### src/rtl/uart_pkg.sv
// Shared definitions for the UART transmit path: byte width and the
// arbiter's handshake sequencing states.
package uart_pkg;

  localparam int UART_BYTE_W = 8;

  typedef enum logic [1:0] {
    ST_IDLE      = 2'd0,
    ST_ISSUE     = 2'd1,
    ST_WAIT_BUSY = 2'd2,
    ST_WAIT_DONE = 2'd3
  } arb_state_e;

endpackage

### src/rtl/uart_tx_arbiter_rr_pick.sv
// Round-robin winner selection. Scans from rr_ptr with wrap, or when a
// packet is in progress reports only whether the current owner still has data.
module rr_pick #(
  parameter  int N_REQ = 2,
  localparam int IDX_W = $clog2(N_REQ)
) (
  input  logic [N_REQ-1:0] req,
  input  logic [IDX_W-1:0] rr_ptr,
  input  logic             locked,
  input  logic [IDX_W-1:0] owner,
  output logic [IDX_W-1:0] winner,
  output logic             found
);

  // One spare bit so rr_ptr + offset cannot overflow before the explicit
  // modulo fold; this keeps non-power-of-2 sizes off the unused codes.
  localparam int SUM_W = IDX_W + 1;

  logic [SUM_W-1:0] sum;

  always_comb begin
    winner = '0;
    found  = 1'b0;
    sum    = '0;
    if (locked) begin
      winner = owner;
      found  = req[owner];
    end else begin
      for (int i = 0; i < N_REQ; i++) begin
        sum = {1'b0, rr_ptr} + SUM_W'(i);
        if (sum >= SUM_W'(N_REQ)) begin
          sum = sum - SUM_W'(N_REQ);
        end
        if (!found && req[sum[IDX_W-1:0]]) begin
          found  = 1'b1;
          winner = sum[IDX_W-1:0];
        end
      end
    end
  end

endmodule

### src/rtl/uart_tx_arbiter.sv
// Shares one uart_tx among N_REQ byte producers: round-robin between packets,
// packet lock against interleaving, and the tx_en / tx_ready handshake.
module uart_tx_arbiter
  import uart_pkg::*;
#(
  parameter int N_REQ        = 2,
  parameter int BUSY_TIMEOUT = 16
) (
  input  logic                         clk,
  input  logic                         rst_n,
  input  logic [N_REQ-1:0]             req_valid,
  input  logic [UART_BYTE_W*N_REQ-1:0] req_data,
  input  logic [N_REQ-1:0]             req_last,
  output logic [N_REQ-1:0]             req_ready,
  output logic [UART_BYTE_W-1:0]       tx_byte,
  output logic                         tx_en,
  input  logic                         tx_ready,
  output logic [$clog2(N_REQ)-1:0]     grant_id,
  output logic                         busy,
  output logic                         timeout_err
);

  localparam int IDX_W = $clog2(N_REQ);
  localparam int CNT_W = $clog2(BUSY_TIMEOUT) + 1;

  arb_state_e state, state_next;

  logic [IDX_W-1:0]       rr_ptr;
  logic                   locked;
  logic [CNT_W-1:0]       cnt;
  logic [CNT_W-1:0]       cnt_inc;
  logic                   timeout_hit;
  logic [IDX_W-1:0]       winner;
  logic                   found;
  logic                   grant;
  logic [IDX_W-1:0]       ptr_after_grant;
  logic [UART_BYTE_W-1:0] req_bytes [N_REQ];

  always_comb begin
    for (int i = 0; i < N_REQ; i++) begin
      req_bytes[i] = req_data[i*UART_BYTE_W +: UART_BYTE_W];
    end
  end

  rr_pick #(
    .N_REQ (N_REQ)
  ) u_pick (
    .req    (req_valid),
    .rr_ptr (rr_ptr),
    .locked (locked),
    .owner  (grant_id),
    .winner (winner),
    .found  (found)
  );

  assign cnt_inc         = cnt + 1'b1;
  assign timeout_hit     = (cnt_inc == CNT_W'(BUSY_TIMEOUT - 1));
  assign ptr_after_grant = (grant_id == IDX_W'(N_REQ - 1)) ? '0 : grant_id + 1'b1;
  assign busy            = (state != ST_IDLE);

  always_ff @(posedge clk or negedge rst_n) begin
    if (!rst_n) begin
      state <= ST_IDLE;
    end else begin
      state <= state_next;
    end
  end

  // req_ready is a same-cycle accept; gating on rst_n keeps it low the
  // instant reset asserts, even though state is already IDLE then.
  always_comb begin
    state_next = state;
    tx_en      = 1'b0;
    req_ready  = '0;
    grant      = 1'b0;
    case (state)
      ST_IDLE: begin
        if (rst_n && tx_ready && found) begin
          grant             = 1'b1;
          req_ready[winner] = 1'b1;
          state_next        = ST_ISSUE;
        end
      end
      ST_ISSUE: begin
        tx_en      = 1'b1;
        state_next = ST_WAIT_BUSY;
      end
      ST_WAIT_BUSY: begin
        if (!tx_ready) begin
          state_next = ST_WAIT_DONE;
        end else if (timeout_hit) begin
          state_next = ST_IDLE;
        end
      end
      ST_WAIT_DONE: begin
        if (tx_ready) begin
          state_next = ST_IDLE;
        end
      end
      default: state_next = ST_IDLE;
    endcase
  end

  // The round-robin pointer only moves once a whole packet has gone out,
  // so a locked owner keeps its turn across every byte of its message.
  always_ff @(posedge clk or negedge rst_n) begin
    if (!rst_n) begin
      tx_byte     <= '0;
      grant_id    <= '0;
      locked      <= 1'b0;
      rr_ptr      <= '0;
      cnt         <= '0;
      timeout_err <= 1'b0;
    end else begin
      case (state)
        ST_IDLE: begin
          if (grant) begin
            tx_byte  <= req_bytes[winner];
            grant_id <= winner;
            locked   <= !req_last[winner];
          end
        end
        ST_ISSUE: begin
          cnt <= '0;
        end
        ST_WAIT_BUSY: begin
          if (tx_ready) begin
            cnt <= cnt_inc;
            if (timeout_hit) begin
              timeout_err <= 1'b1;
              locked      <= 1'b0;
            end
          end
        end
        ST_WAIT_DONE: begin
          if (tx_ready && !locked) begin
            rr_ptr <= ptr_after_grant;
          end
        end
        default: ;
      endcase
    end
  end

endmodule

### config.mk
export PLATFORM = asap7
export DESIGN_NAME = uart_tx_arbiter
export DESIGN_NICKNAME = d
export VERILOG_FILES = /design/src/rtl/uart_pkg.sv /design/src/rtl/uart_tx_arbiter_rr_pick.sv /design/src/rtl/uart_tx_arbiter.sv
export SDC_FILE = /design/constraint.sdc
export NUM_CORES = 1
export LEC_CHECK = 0
export BUFFER_PORTS_ARGS = -buffer_cell BUFx4_ASAP7_75t_R
export CAP_MARGIN = 20
export CORE_ASPECT_RATIO = 0.5
export CORE_MARGIN = 1
export CORE_UTILIZATION = 35
export CORNER = WC
export DETAILED_ROUTE_END_ITERATION = 16
export PLACE_DENSITY = 0.68
export SLEW_MARGIN = 20
export SYNTH_ARGS = -nofsm -noshare
export SYNTH_HDL_FRONTEND = slang
export SYNTH_SLANG_ARGS = --single-unit
export TNS_END_PERCENT = 1
### constraint.sdc
# times in ps, capacitances in fF
create_clock -name clk -period 550 [get_ports clk]
set_input_delay 82.5 -clock clk [delete_from_list [all_inputs] [get_ports clk]]
set_output_delay 82.5 -clock clk [all_outputs]
set_load 1 [all_outputs]
==> metrics.yaml, run 1 <==
power.leakage_uw: 0.229
netlist_area_um2: 17.7
drt-initial-drc-count: 49
cp_max_fo: 10
cts_buffers: 3
cts_buffer_depth: 2
portBuffers: 36
tightest_slew_ps: 174
fillers: 256
ys_async_sr_fraction: 1.00
dr.pass1.iters: 3
power_frac_clock: 0.085
wl_m2_um: 108
nets: 203
vias: 1253
fin_tns_setup_ps: 0
routed_wl_um: 314
yosysWarnings: 1
gr-total-overflow: 0
hold_class: "input pin to async pin"
regArea_um2: 7.20
status: "finished clean"
cts-resized-gates: 0
synth_ff_type: "DFFASRHQNx1"
yosysMostFrequentCell: "AND2x2"
place.gp.congestion: 0.514
post_drt_wl_per_cell_um: 1.46
multi_input_area_um2: 8.92
avgSynthCellArea_um2: 0.141
setup_ws_ps: 49.7
r2r_cells: 4
cp_data_required_time_ps: 468
grt_first_pass_wirelength_um: 532
cts.sinks: 19
io_pins: 37
wl_m3_um: 154
syn_to_final_growth_pct: 29.4
post-cts-setup-buffers: 0
crit_type: "flip-flop to primary output"
relSlewSlack: 0.455
synth_comb_area_leader: "compound AO/OA/AOI/OAI gates"
ys_ff_latch: 19
synthTopCellsByCount: "AND2x2, DFFASRHQNx1, INVx1, AO21x1, OA31x2"
startpoint_type: "flip-flop"
dieWidth_um: 12.1
synth_cell_type_count: 25
final_util: 0.471
seq_power_share: 0.344
setup_viol: 0
worstPathArrival_ps: 418
synthCells: 125
synth_area_leaders: "DFFASRHQNx1, AND2x2, OA31x2"
synth_xor_area_frac: 0.0181
dpl.hpwl_um: 264
die_y_um: 7.03
drive_gt1_frac: 0.441
htreeDepth: 1
first_global_vias: 1293
rows: 18
synth_compound_area_frac: 0.256
cellPowerDensity_mw_per_mm2: 7530
die-area_um2: 84.7
yosys.area_share.simple: 0.231
power.share.combinational: 0.571
coreArea_um2: 48.6
clk_pin_slew_ps: 47
initial_utilization: 0.364
grt_usage: 0.0479
fin_crit_sh: 0.910
end_kind: "primary output"
rsz0062_at_grt: "false"
drtAntennaViolNets: 0
route.m4.wl_um: 16
drc: 0
grt_max_degree: 21
insertion_delay_ps: 65
ys_seq_area_frac: 0.407
intPower_uw: 110
ir_worst_vdd_uv: 2510
cts_hold_buf: 0
diodes: 0
max_cap_viol_count: 0
cts_tree: "built"
vias_per_cell: 5.83
swShare: 0.361
synth.top_cell.area_share: 0.407
yosysTopAreaCell: "DFFASRHQNx1"
fin_crit_ps: 500
switchingPower_uw: 62.2
root_buffer: "BUFx2"
hold_viol: 0
clock_skew_ps: 5.81
slew_violations: 0
synthAdderAreaFrac: 0
preCtsSetupSlack_ps: 104
fmax_mhz: 2000
==> per-layer routing <==
layer | global-route usage | vias to the layer above | part of all wire
M3 | 0.0989 | 70 | 0.49
M5 | 0.0305 | 0 | 0.11
M7 | 0 | - | 0
M2 | 0.0932 | 646 | 0.34
M4 | 0.0135 | 32 | 0.051
M1 | - | 505 | -
M6 | 0 | 0 | 0
==> state kept, by name, indices dropped and copies added (netlist names) <==
register / count
tx_byte: 8
cnt: 5
state: 2
grant_id: 1
locked: 1
rr_ptr: 1
timeout_err: 1
==> cell families after synthesis <==
family,count (synthesis)
AOI/OAI and AO/OA,34
xor gates and xnor gates,2
buffers and inverters,24
DFF,19
other,1
and+or+nand+nor,45
==> final timing paths <==
path                                    startpoint                      end  slack (ps)
max                             locked$_DFFE_PN0P_             req_ready[0]          50
min                                          rst_n   tx_byte[0]$_DFFE_PN0P_          17
min in group clk                          tx_ready     state[0]$_DFFE_PN0P_          37
max in group asynchronous                    rst_n     state[1]$_DFFE_PN0P_         502
min reg2reg                timeout_err$_DFFE_PN0P_  timeout_err$_DFFE_PN0P_          98
max reg2reg                   grant_id$_DFFE_PN0P_   tx_byte[7]$_DFFE_PN0P_         105
==> metrics by stage <==
| stage | instances | hold slack, ps | cell area [um2] | total power, uW |
|---|---|---|---|---|
| after floorplan | 143 | 54.3 | 18.5 | 136 |
| after global placement | 211 | 98.4 | 22.6 | 159 |
| after detailed placement | 211 | 99.4 | 22.6 | 160 |
| after CTS | 215 | 16.5 | 22.9 | 174 |
| after global routing | 215 | 13.2 | 22.9 | 180 |
| final | 215 | 16.6 | 22.9 | 172 |
==> cell type report <==
cell class	instances	area share
clock buffers	4	0.0127
inverters	19	0.0369
multi-input cells	81	0.390
flip-flops and latches	19	0.315
well taps	36	0.0459
tie cells	19	0.0363
repair buffers	37	0.164
==> cells in the final DEF, fill, tap and decap left out, types with 4 or more instances in the layout <==
cell	netlist	routed
BUFx4	0	36
AND2x2	20	20
DFFASRHQNx1	19	19
TIEHIx1	1	19
INVx1	18	18
AO21x1	14	14
OA31x2	8	8
NAND2x1	5	5
AND4x1	5	5
OAI21x1	5	5
BUFx2	0	5
NOR2x1	4	4
AND3x1	4	4
==> critical path, cell delays in order (launching register included) <==
cell	delay, ps
DFFASRHQNx1	132
AND2x2	57
AOI21x1	55
AND3x1	65
BUFx4	42
==> power by group through the flow <==
stage                     clock network [uW]  logic, uW  registers, uW
after floorplan                            0       76.8           58.9
final                                   14.7       98.5           59.2
after detailed placement                   0       99.4           60.3
after CTS                               15.2       99.6           59.3
after global routing                    16.1        104           60.4
after global placement                     0       98.7           60.3
Note: power is estimated with default switching activity, not from simulation.
==> inputs of run 2 (changes only) <==
SLEW_MARGIN = unset   (was 20)
clock period = 644 ps   (was 550 ps; I/O delays follow)
==> run 2 against run 1 <==
Effect of this change: power is 15% lower; sequential cell count is the same; critical path type unchanged; core utilization shrank 0.15 points; via count hardly changed; global-route usage grew 0.11 points; largest cell class unchanged; worst setup slack better by 61 ps.
==> metrics.yaml, run 2 (same netlist as run 1, synthesis figures left out) <==
status: "finished clean"  # unchanged
power_frac_clock: 0.088  # was 0.085
fillers: 246  # was 256
cts_tree: "built"  # unchanged
switchingPower_uw: 53.1  # was 62.2 uW
htreeDepth: 1  # unchanged
end_kind: "primary output"  # unchanged
power.share.combinational: 0.554  # was 0.571
final_cell_mix: "BUFx4, AND2x2, DFFASRHQNx1, TIEHIx1, INVx1"  # unchanged
cp_data_required_time_ps: 547  # was 468 ps
place.gp.congestion: 0.494  # was 0.514
portBuffers: 36  # unchanged
diodes: 0  # unchanged
ir_worst_vdd_uv: 2260  # was 2510 uV
seq_power_share: 0.357  # was 0.344
power.leakage_uw: 0.228  # was 0.229 uW
slew_violations: 0  # unchanged
dieWidth_um: 12.1  # unchanged
post-place-cells: 210  # was 211
cellPowerDensity_mw_per_mm2: 6430  # was 7530 mW/mm2
reg_top3: "tx_byte x8, cnt x5, state x2"  # unchanged
cpMaxStageDelayCell: "DFFASRHQNx1"  # unchanged
drive_gt1_frac: 0.438  # was 0.441
clock_skew_ps: 6.25  # was 5.81 ps
cts-resized-gates: 0  # unchanged
r2r_cells: 4  # unchanged
first_global_vias: 1306  # was 1293
fin_tns_setup_ps: 0  # unchanged
dr.pass1.iters: 3  # unchanged
drtAntennaViolNets: 0  # unchanged
crit_chain: "AND4x1 > OA21x2 > AND3x1 > BUFx4"  # was AND2x2 > AOI21x1 > AND3x1 > BUFx4
cts_buffers: 3  # unchanged
drt-initial-drc-count: 35  # was 49
initial_utilization: 0.364  # unchanged
grt_usage: 0.0491  # was 0.0479
final_common_cell: "BUFx4"  # unchanged
timing.rr.start: "grant_id$_DFFE_PN0P_"  # unchanged
largest_reg_flops: 8  # unchanged
post-cts-setup-buffers: 0  # unchanged
cts_buffer_depth: 2  # unchanged
fin_crit_sh: 0.829
cp_num_cells: 4  # unchanged
crit_family: "flip-flops"  # unchanged
vias: 1252  # was 1253
reg2reg_slack_ps: 198  # was 105 ps
fin_cells: 214  # was 215
fin_crit_ps: 534
cts_hold_buf: 0  # unchanged
post_drt_wl_per_cell_um: 1.49  # was 1.46 um
vias_per_cell: 5.85  # was 5.83
cts.sinks: 19  # unchanged
insertion_delay_ps: 67  # was 65 ps
syn_to_final_growth_pct: 29.0  # was 29.4%
rsz0062_at_grt: "false"  # unchanged
rows: 18  # unchanged
crit_type: "flip-flop to primary output"  # unchanged
relSlewSlack: 0.447  # was 0.455
setup_viol: 0  # unchanged
hold_viol: 0  # unchanged
coreArea_um2: 48.6  # unchanged
hold_class: "input pin to async pin"  # unchanged
die_y_um: 7.03  # unchanged
cp_max_fo: 12  # was 10
clk_pin_slew_ps: 49  # was 47 ps
worstPathArrival_ps: 437  # was 418 ps
startpoint_type: "flip-flop"  # unchanged
max_cap_viol_count: 0  # unchanged
io_pins: 37  # unchanged
grt_max_degree: 21  # unchanged
nets: 202  # was 203
fmax_mhz: 1870
swShare: 0.362  # was 0.361
routed_wl_um: 319  # was 314 um
dpl.hpwl_um: 263  # was 264 um
gr-total-overflow: 0  # unchanged
grt_first_pass_wirelength_um: 546  # was 532 um
top_register: "tx_byte"  # unchanged
r2r-end: "tx_byte[2]$_DFFE_PN0P_"  # was tx_byte[7]$_DFFE_PN0P_
die-area_um2: 84.7  # unchanged
tightest_slew_ps: 177  # was 174 ps
cp_slowest_stage_delay_ps: 146  # was 132 ps
crit_buf_inv: 1  # unchanged
root_buffer: "BUFx2"  # unchanged
drc: 0  # unchanged
intPower_uw: 93.5  # was 110 uW
## run 2: changes by cell type in the layout (fill, tap and decap cells not counted), sizes merged
cell	before	now
BUF	41	40
## run 2: layout make-up
| type | instances | area [um2] | area share |
|---|---|---|---|
| well taps | 36 | 1.05 | 0.0460 |
| multi-input cells | 81 | 8.92 | 0.391 |
| repair buffers | 36 | 3.67 | 0.161 |
| tie cells | 19 | 0.831 | 0.0364 |
| inverters | 19 | 0.846 | 0.0371 |
| clock buffers | 4 | 0.292 | 0.0128 |
| flip-flops and latches | 19 | 7.20 | 0.316 |
## run 2: how the worst max path moves through the flow
| stage | from | to | slack [ps] |
|---|---|---|---|
| final | state[1]$_DFFE_PN0P_ | req_ready[0] | 110 |
| after floorplan | locked$_DFFE_PN0P_ | req_ready[0] | 259 |
| after global placement | rst_n | req_ready[0] | 186 |
| after CTS | state[1]$_DFFE_PN0P_ | req_ready[0] | 108 |
| after global routing | state[1]$_DFFE_PN0P_ | req_ready[0] | 91 |
| after detailed placement | rst_n | tx_byte[2]$_DFFE_PN0P_ | 178 |
## run 2: power by group through the flow
stage	Clock [uW]	Sequential (uW)	Combinational [uW]
after floorplan	0	50.3	65.6
after global placement	0	53.4	81.7
after detailed placement	0	53.4	82.5
after CTS	13.5	52.5	82.6
after global routing	14.0	53.4	86.2
final	13.0	52.5	81.4
## run 2: metal layers
metal	up-vias	share of wire	global-route usage	routed length, um
M1	503	-	-	-
M2	650	0.34	0.0968	109
M3	67	0.48	0.0989	154
M4	32	0.066	0.0126	21
M5	0	0.11	0.0341	34
M6	0	0	0	0
M7	-	0	0	0
## run 2: worst register-to-register path: cells and delay by family (launching register included)
family | cells | stage delay, ps
DFF | 1 | 129
and+or+nand+nor | 2 | 152
AOI/OAI and AO/OA | 2 | 140
## run 2: stage by stage
step / utilization / worst slack [ps] / power [uW] / hold slack [ps] / area [um2]
finish: 0.470 / 110 / 147 / 29.3 / 22.8
detailed placement: 0.464 / 178 / 136 / 101 / 22.5
global route: 0.470 / 91.4 / 154 / 26.8 / 22.8
floorplan: - / 259 / 116 / 68.4 / 18.5
global placement: 0.464 / 186 / 135 / 99.1 / 22.5
CTS: 0.470 / 108 / 149 / 27.9 / 22.8
==> inputs of run 3 (changes only) <==
clock period = 530 ps   (was 644 ps; I/O delays follow)
==> run 3 against run 2 <==
Effect of this change: combinational power up 25%; register-to-register slack worse by 110 ps; first-iteration DRC count is 11% lower; hold slack worse by 17 ps; die area unchanged; clock power is 22% higher; global-route usage barely moved; cell area is 0.32% higher; largest cell class unchanged.
==> metrics.yaml, run 3 (same netlist as run 1, synthesis figures left out) <==
diodes: 0  # unchanged
cts_hold_buf: 0  # unchanged
tightest_slew_ps: 176  # was 177 ps
slew_violations: 0  # unchanged
nets: 203  # was 202
crit_type: "flip-flop to primary output"  # unchanged
grt_first_pass_wirelength_um: 534  # was 546 um
vias: 1266  # was 1252
grt_usage: 0.0488  # was 0.0491
die_y_um: 7.03  # unchanged
preCtsSetupSlack_ps: 85.8  # was 178 ps
initial_utilization: 0.364  # unchanged
timing.rr.start: "grant_id$_DFFE_PN0P_"  # unchanged
final_common_cell: "BUFx4"  # unchanged
r2r-end: "tx_byte[0]$_DFFE_PN0P_"  # was tx_byte[2]$_DFFE_PN0P_
crit_family: "flip-flops"  # unchanged
largest_reg_flops: 8  # unchanged
crit_buf_inv: 1  # unchanged
clk_pin_slew_ps: 49  # about the same
place.gp.congestion: 0.499  # was 0.494
power_frac_clock: 0.088  # about the same
dpl.hpwl_um: 265  # was 263 um
reg2reg_slack_ps: 86  # was 198 ps
drive_gt1_frac: 0.441  # was 0.438
ir_worst_vdd_uv: 2590  # was 2260 uV
dr.pass1.iters: 3  # unchanged
seq_power_share: 0.342  # was 0.357
rows: 18  # unchanged
htreeDepth: 1  # unchanged
root_buffer: "BUFx2"  # unchanged
hold_slack_ps: 12.2  # was 29.3 ps
worstPathArrival_ps: 418  # was 437 ps
swShare: 0.363  # was 0.362
syn_to_final_growth_pct: 29.4  # was 29.0%
intPower_uw: 114  # was 93.5 uW
fin_crit_sh: 0.939
switchingPower_uw: 65.3  # was 53.1 uW
status: "finished clean"  # unchanged
cts_buffers: 3  # unchanged
relSlewSlack: 0.449  # was 0.447
clock_skew_ps: 5.84  # was 6.25 ps
cpMaxStageDelayCell: "DFFASRHQNx1"  # unchanged
hold_class: "input pin to async pin"  # unchanged
setup_viol: 0  # unchanged
fmax_mhz: 2010
first_global_vias: 1266  # was 1306
gr-total-overflow: 0  # unchanged
drtAntennaViolNets: 0  # unchanged
power.leakage_uw: 0.229  # was 0.228 uW
max_cap_viol_count: 0  # unchanged
cts_tree: "built"  # unchanged
crit_chain: "AND2x2 > AOI21x1 > AND3x1 > BUFx4"  # was AND4x1 > OA21x2 > AND3x1 > BUFx4
grt_max_degree: 21  # unchanged
startpoint_type: "flip-flop"  # unchanged
fin_crit_ps: 497
insertion_delay_ps: 67  # about the same
cp_slowest_stage_delay_ps: 130  # was 146 ps
r2r_cells: 4  # unchanged
reg_top3: "tx_byte x8, cnt x5, state x2"  # unchanged
vias_per_cell: 5.89  # was 5.85
setup_ws_ps: 32.5  # was 110 ps
hold_viol: 0  # unchanged
fin_tns_setup_ps: 0  # unchanged
drt-initial-drc-count: 31  # was 35
cp_max_fo: 10  # was 12
io_pins: 37  # unchanged
post-cts-setup-buffers: 0  # unchanged
cellPowerDensity_mw_per_mm2: 7850  # was 6430 mW/mm2
routed_wl_um: 323  # was 319 um
rsz0062_at_grt: "false"  # unchanged
cts.sinks: 19  # unchanged
portBuffers: 36  # unchanged
coreArea_um2: 48.6  # unchanged
cts-resized-gates: 0  # unchanged
end_kind: "primary output"  # unchanged
dieWidth_um: 12.1  # unchanged
cts_buffer_depth: 2  # unchanged
post_drt_wl_per_cell_um: 1.50  # was 1.49 um
die-area_um2: 84.7  # unchanged
drc: 0  # unchanged
final_cell_mix: "BUFx4, AND2x2, DFFASRHQNx1, TIEHIx1, INVx1"  # unchanged
top_register: "tx_byte"  # unchanged
cp_data_required_time_ps: 451  # was 547 ps
power.share.combinational: 0.570  # was 0.554
[run 3: cell count changes in the layout (fill, tap and decap cells not counted)]
| cell | delta |
|---|---|
| BUFx2 | +1 |
[run 3: layer usage]
layer	global-route usage	routed length (um)
M2	0.0963	118
M3	0.0967	154
M4	0.0130	15
M5	0.0356	34
M6	0	0
M7	0	0
[run 3: worst max-delay path by stage]
stage	from	to	slack (ps)	depth (start not counted)
after floorplan	locked$_DFFE_PN0P_	req_ready[0]	162	4
after global placement	rst_n	tx_byte[0]$_DFFE_PN0P_	94	5
after detailed placement	rst_n	tx_byte[0]$_DFFE_PN0P_	86	5
after CTS	locked$_DFFE_PN0P_	req_ready[0]	29	4
after global routing	locked$_DFFE_PN0P_	req_ready[0]	15	4
final	locked$_DFFE_PN0P_	req_ready[0]	33	4
[run 3: area by class of cell]
type	instances	area, um2
Tap cell	36	1.05
Multi-Input combinational cell	81	8.92
Sequential cell	19	7.20
Inverter	19	0.846
Timing Repair Buffer	37	3.75
Fill cell	263	25.7
Clock buffer	4	0.292
Tie cell	19	0.831
[run 3: power groups by stage]
stage / sequential, uW / clock, uW / combinational, uW
3_3_place_gp: 62.3 / 0 / 103
6_report: 61.5 / 15.8 / 102
4_1_cts: 61.5 / 16.1 / 103
5_1_grt: 62.4 / 16.8 / 108
3_5_place_dp: 62.7 / 0 / 103
2_1_floorplan: 61.1 / 0 / 79.7
[run 3: through the flow]
step	total power (uW)	area [um2]	cells	util
CTS	181	22.9	215	0.471
detailed placement	166	22.6	211	0.465
global placement	165	22.6	211	0.465
global route	187	22.9	215	0.471
floorplan	141	18.5	143	-
finish	180	22.9	215	0.471
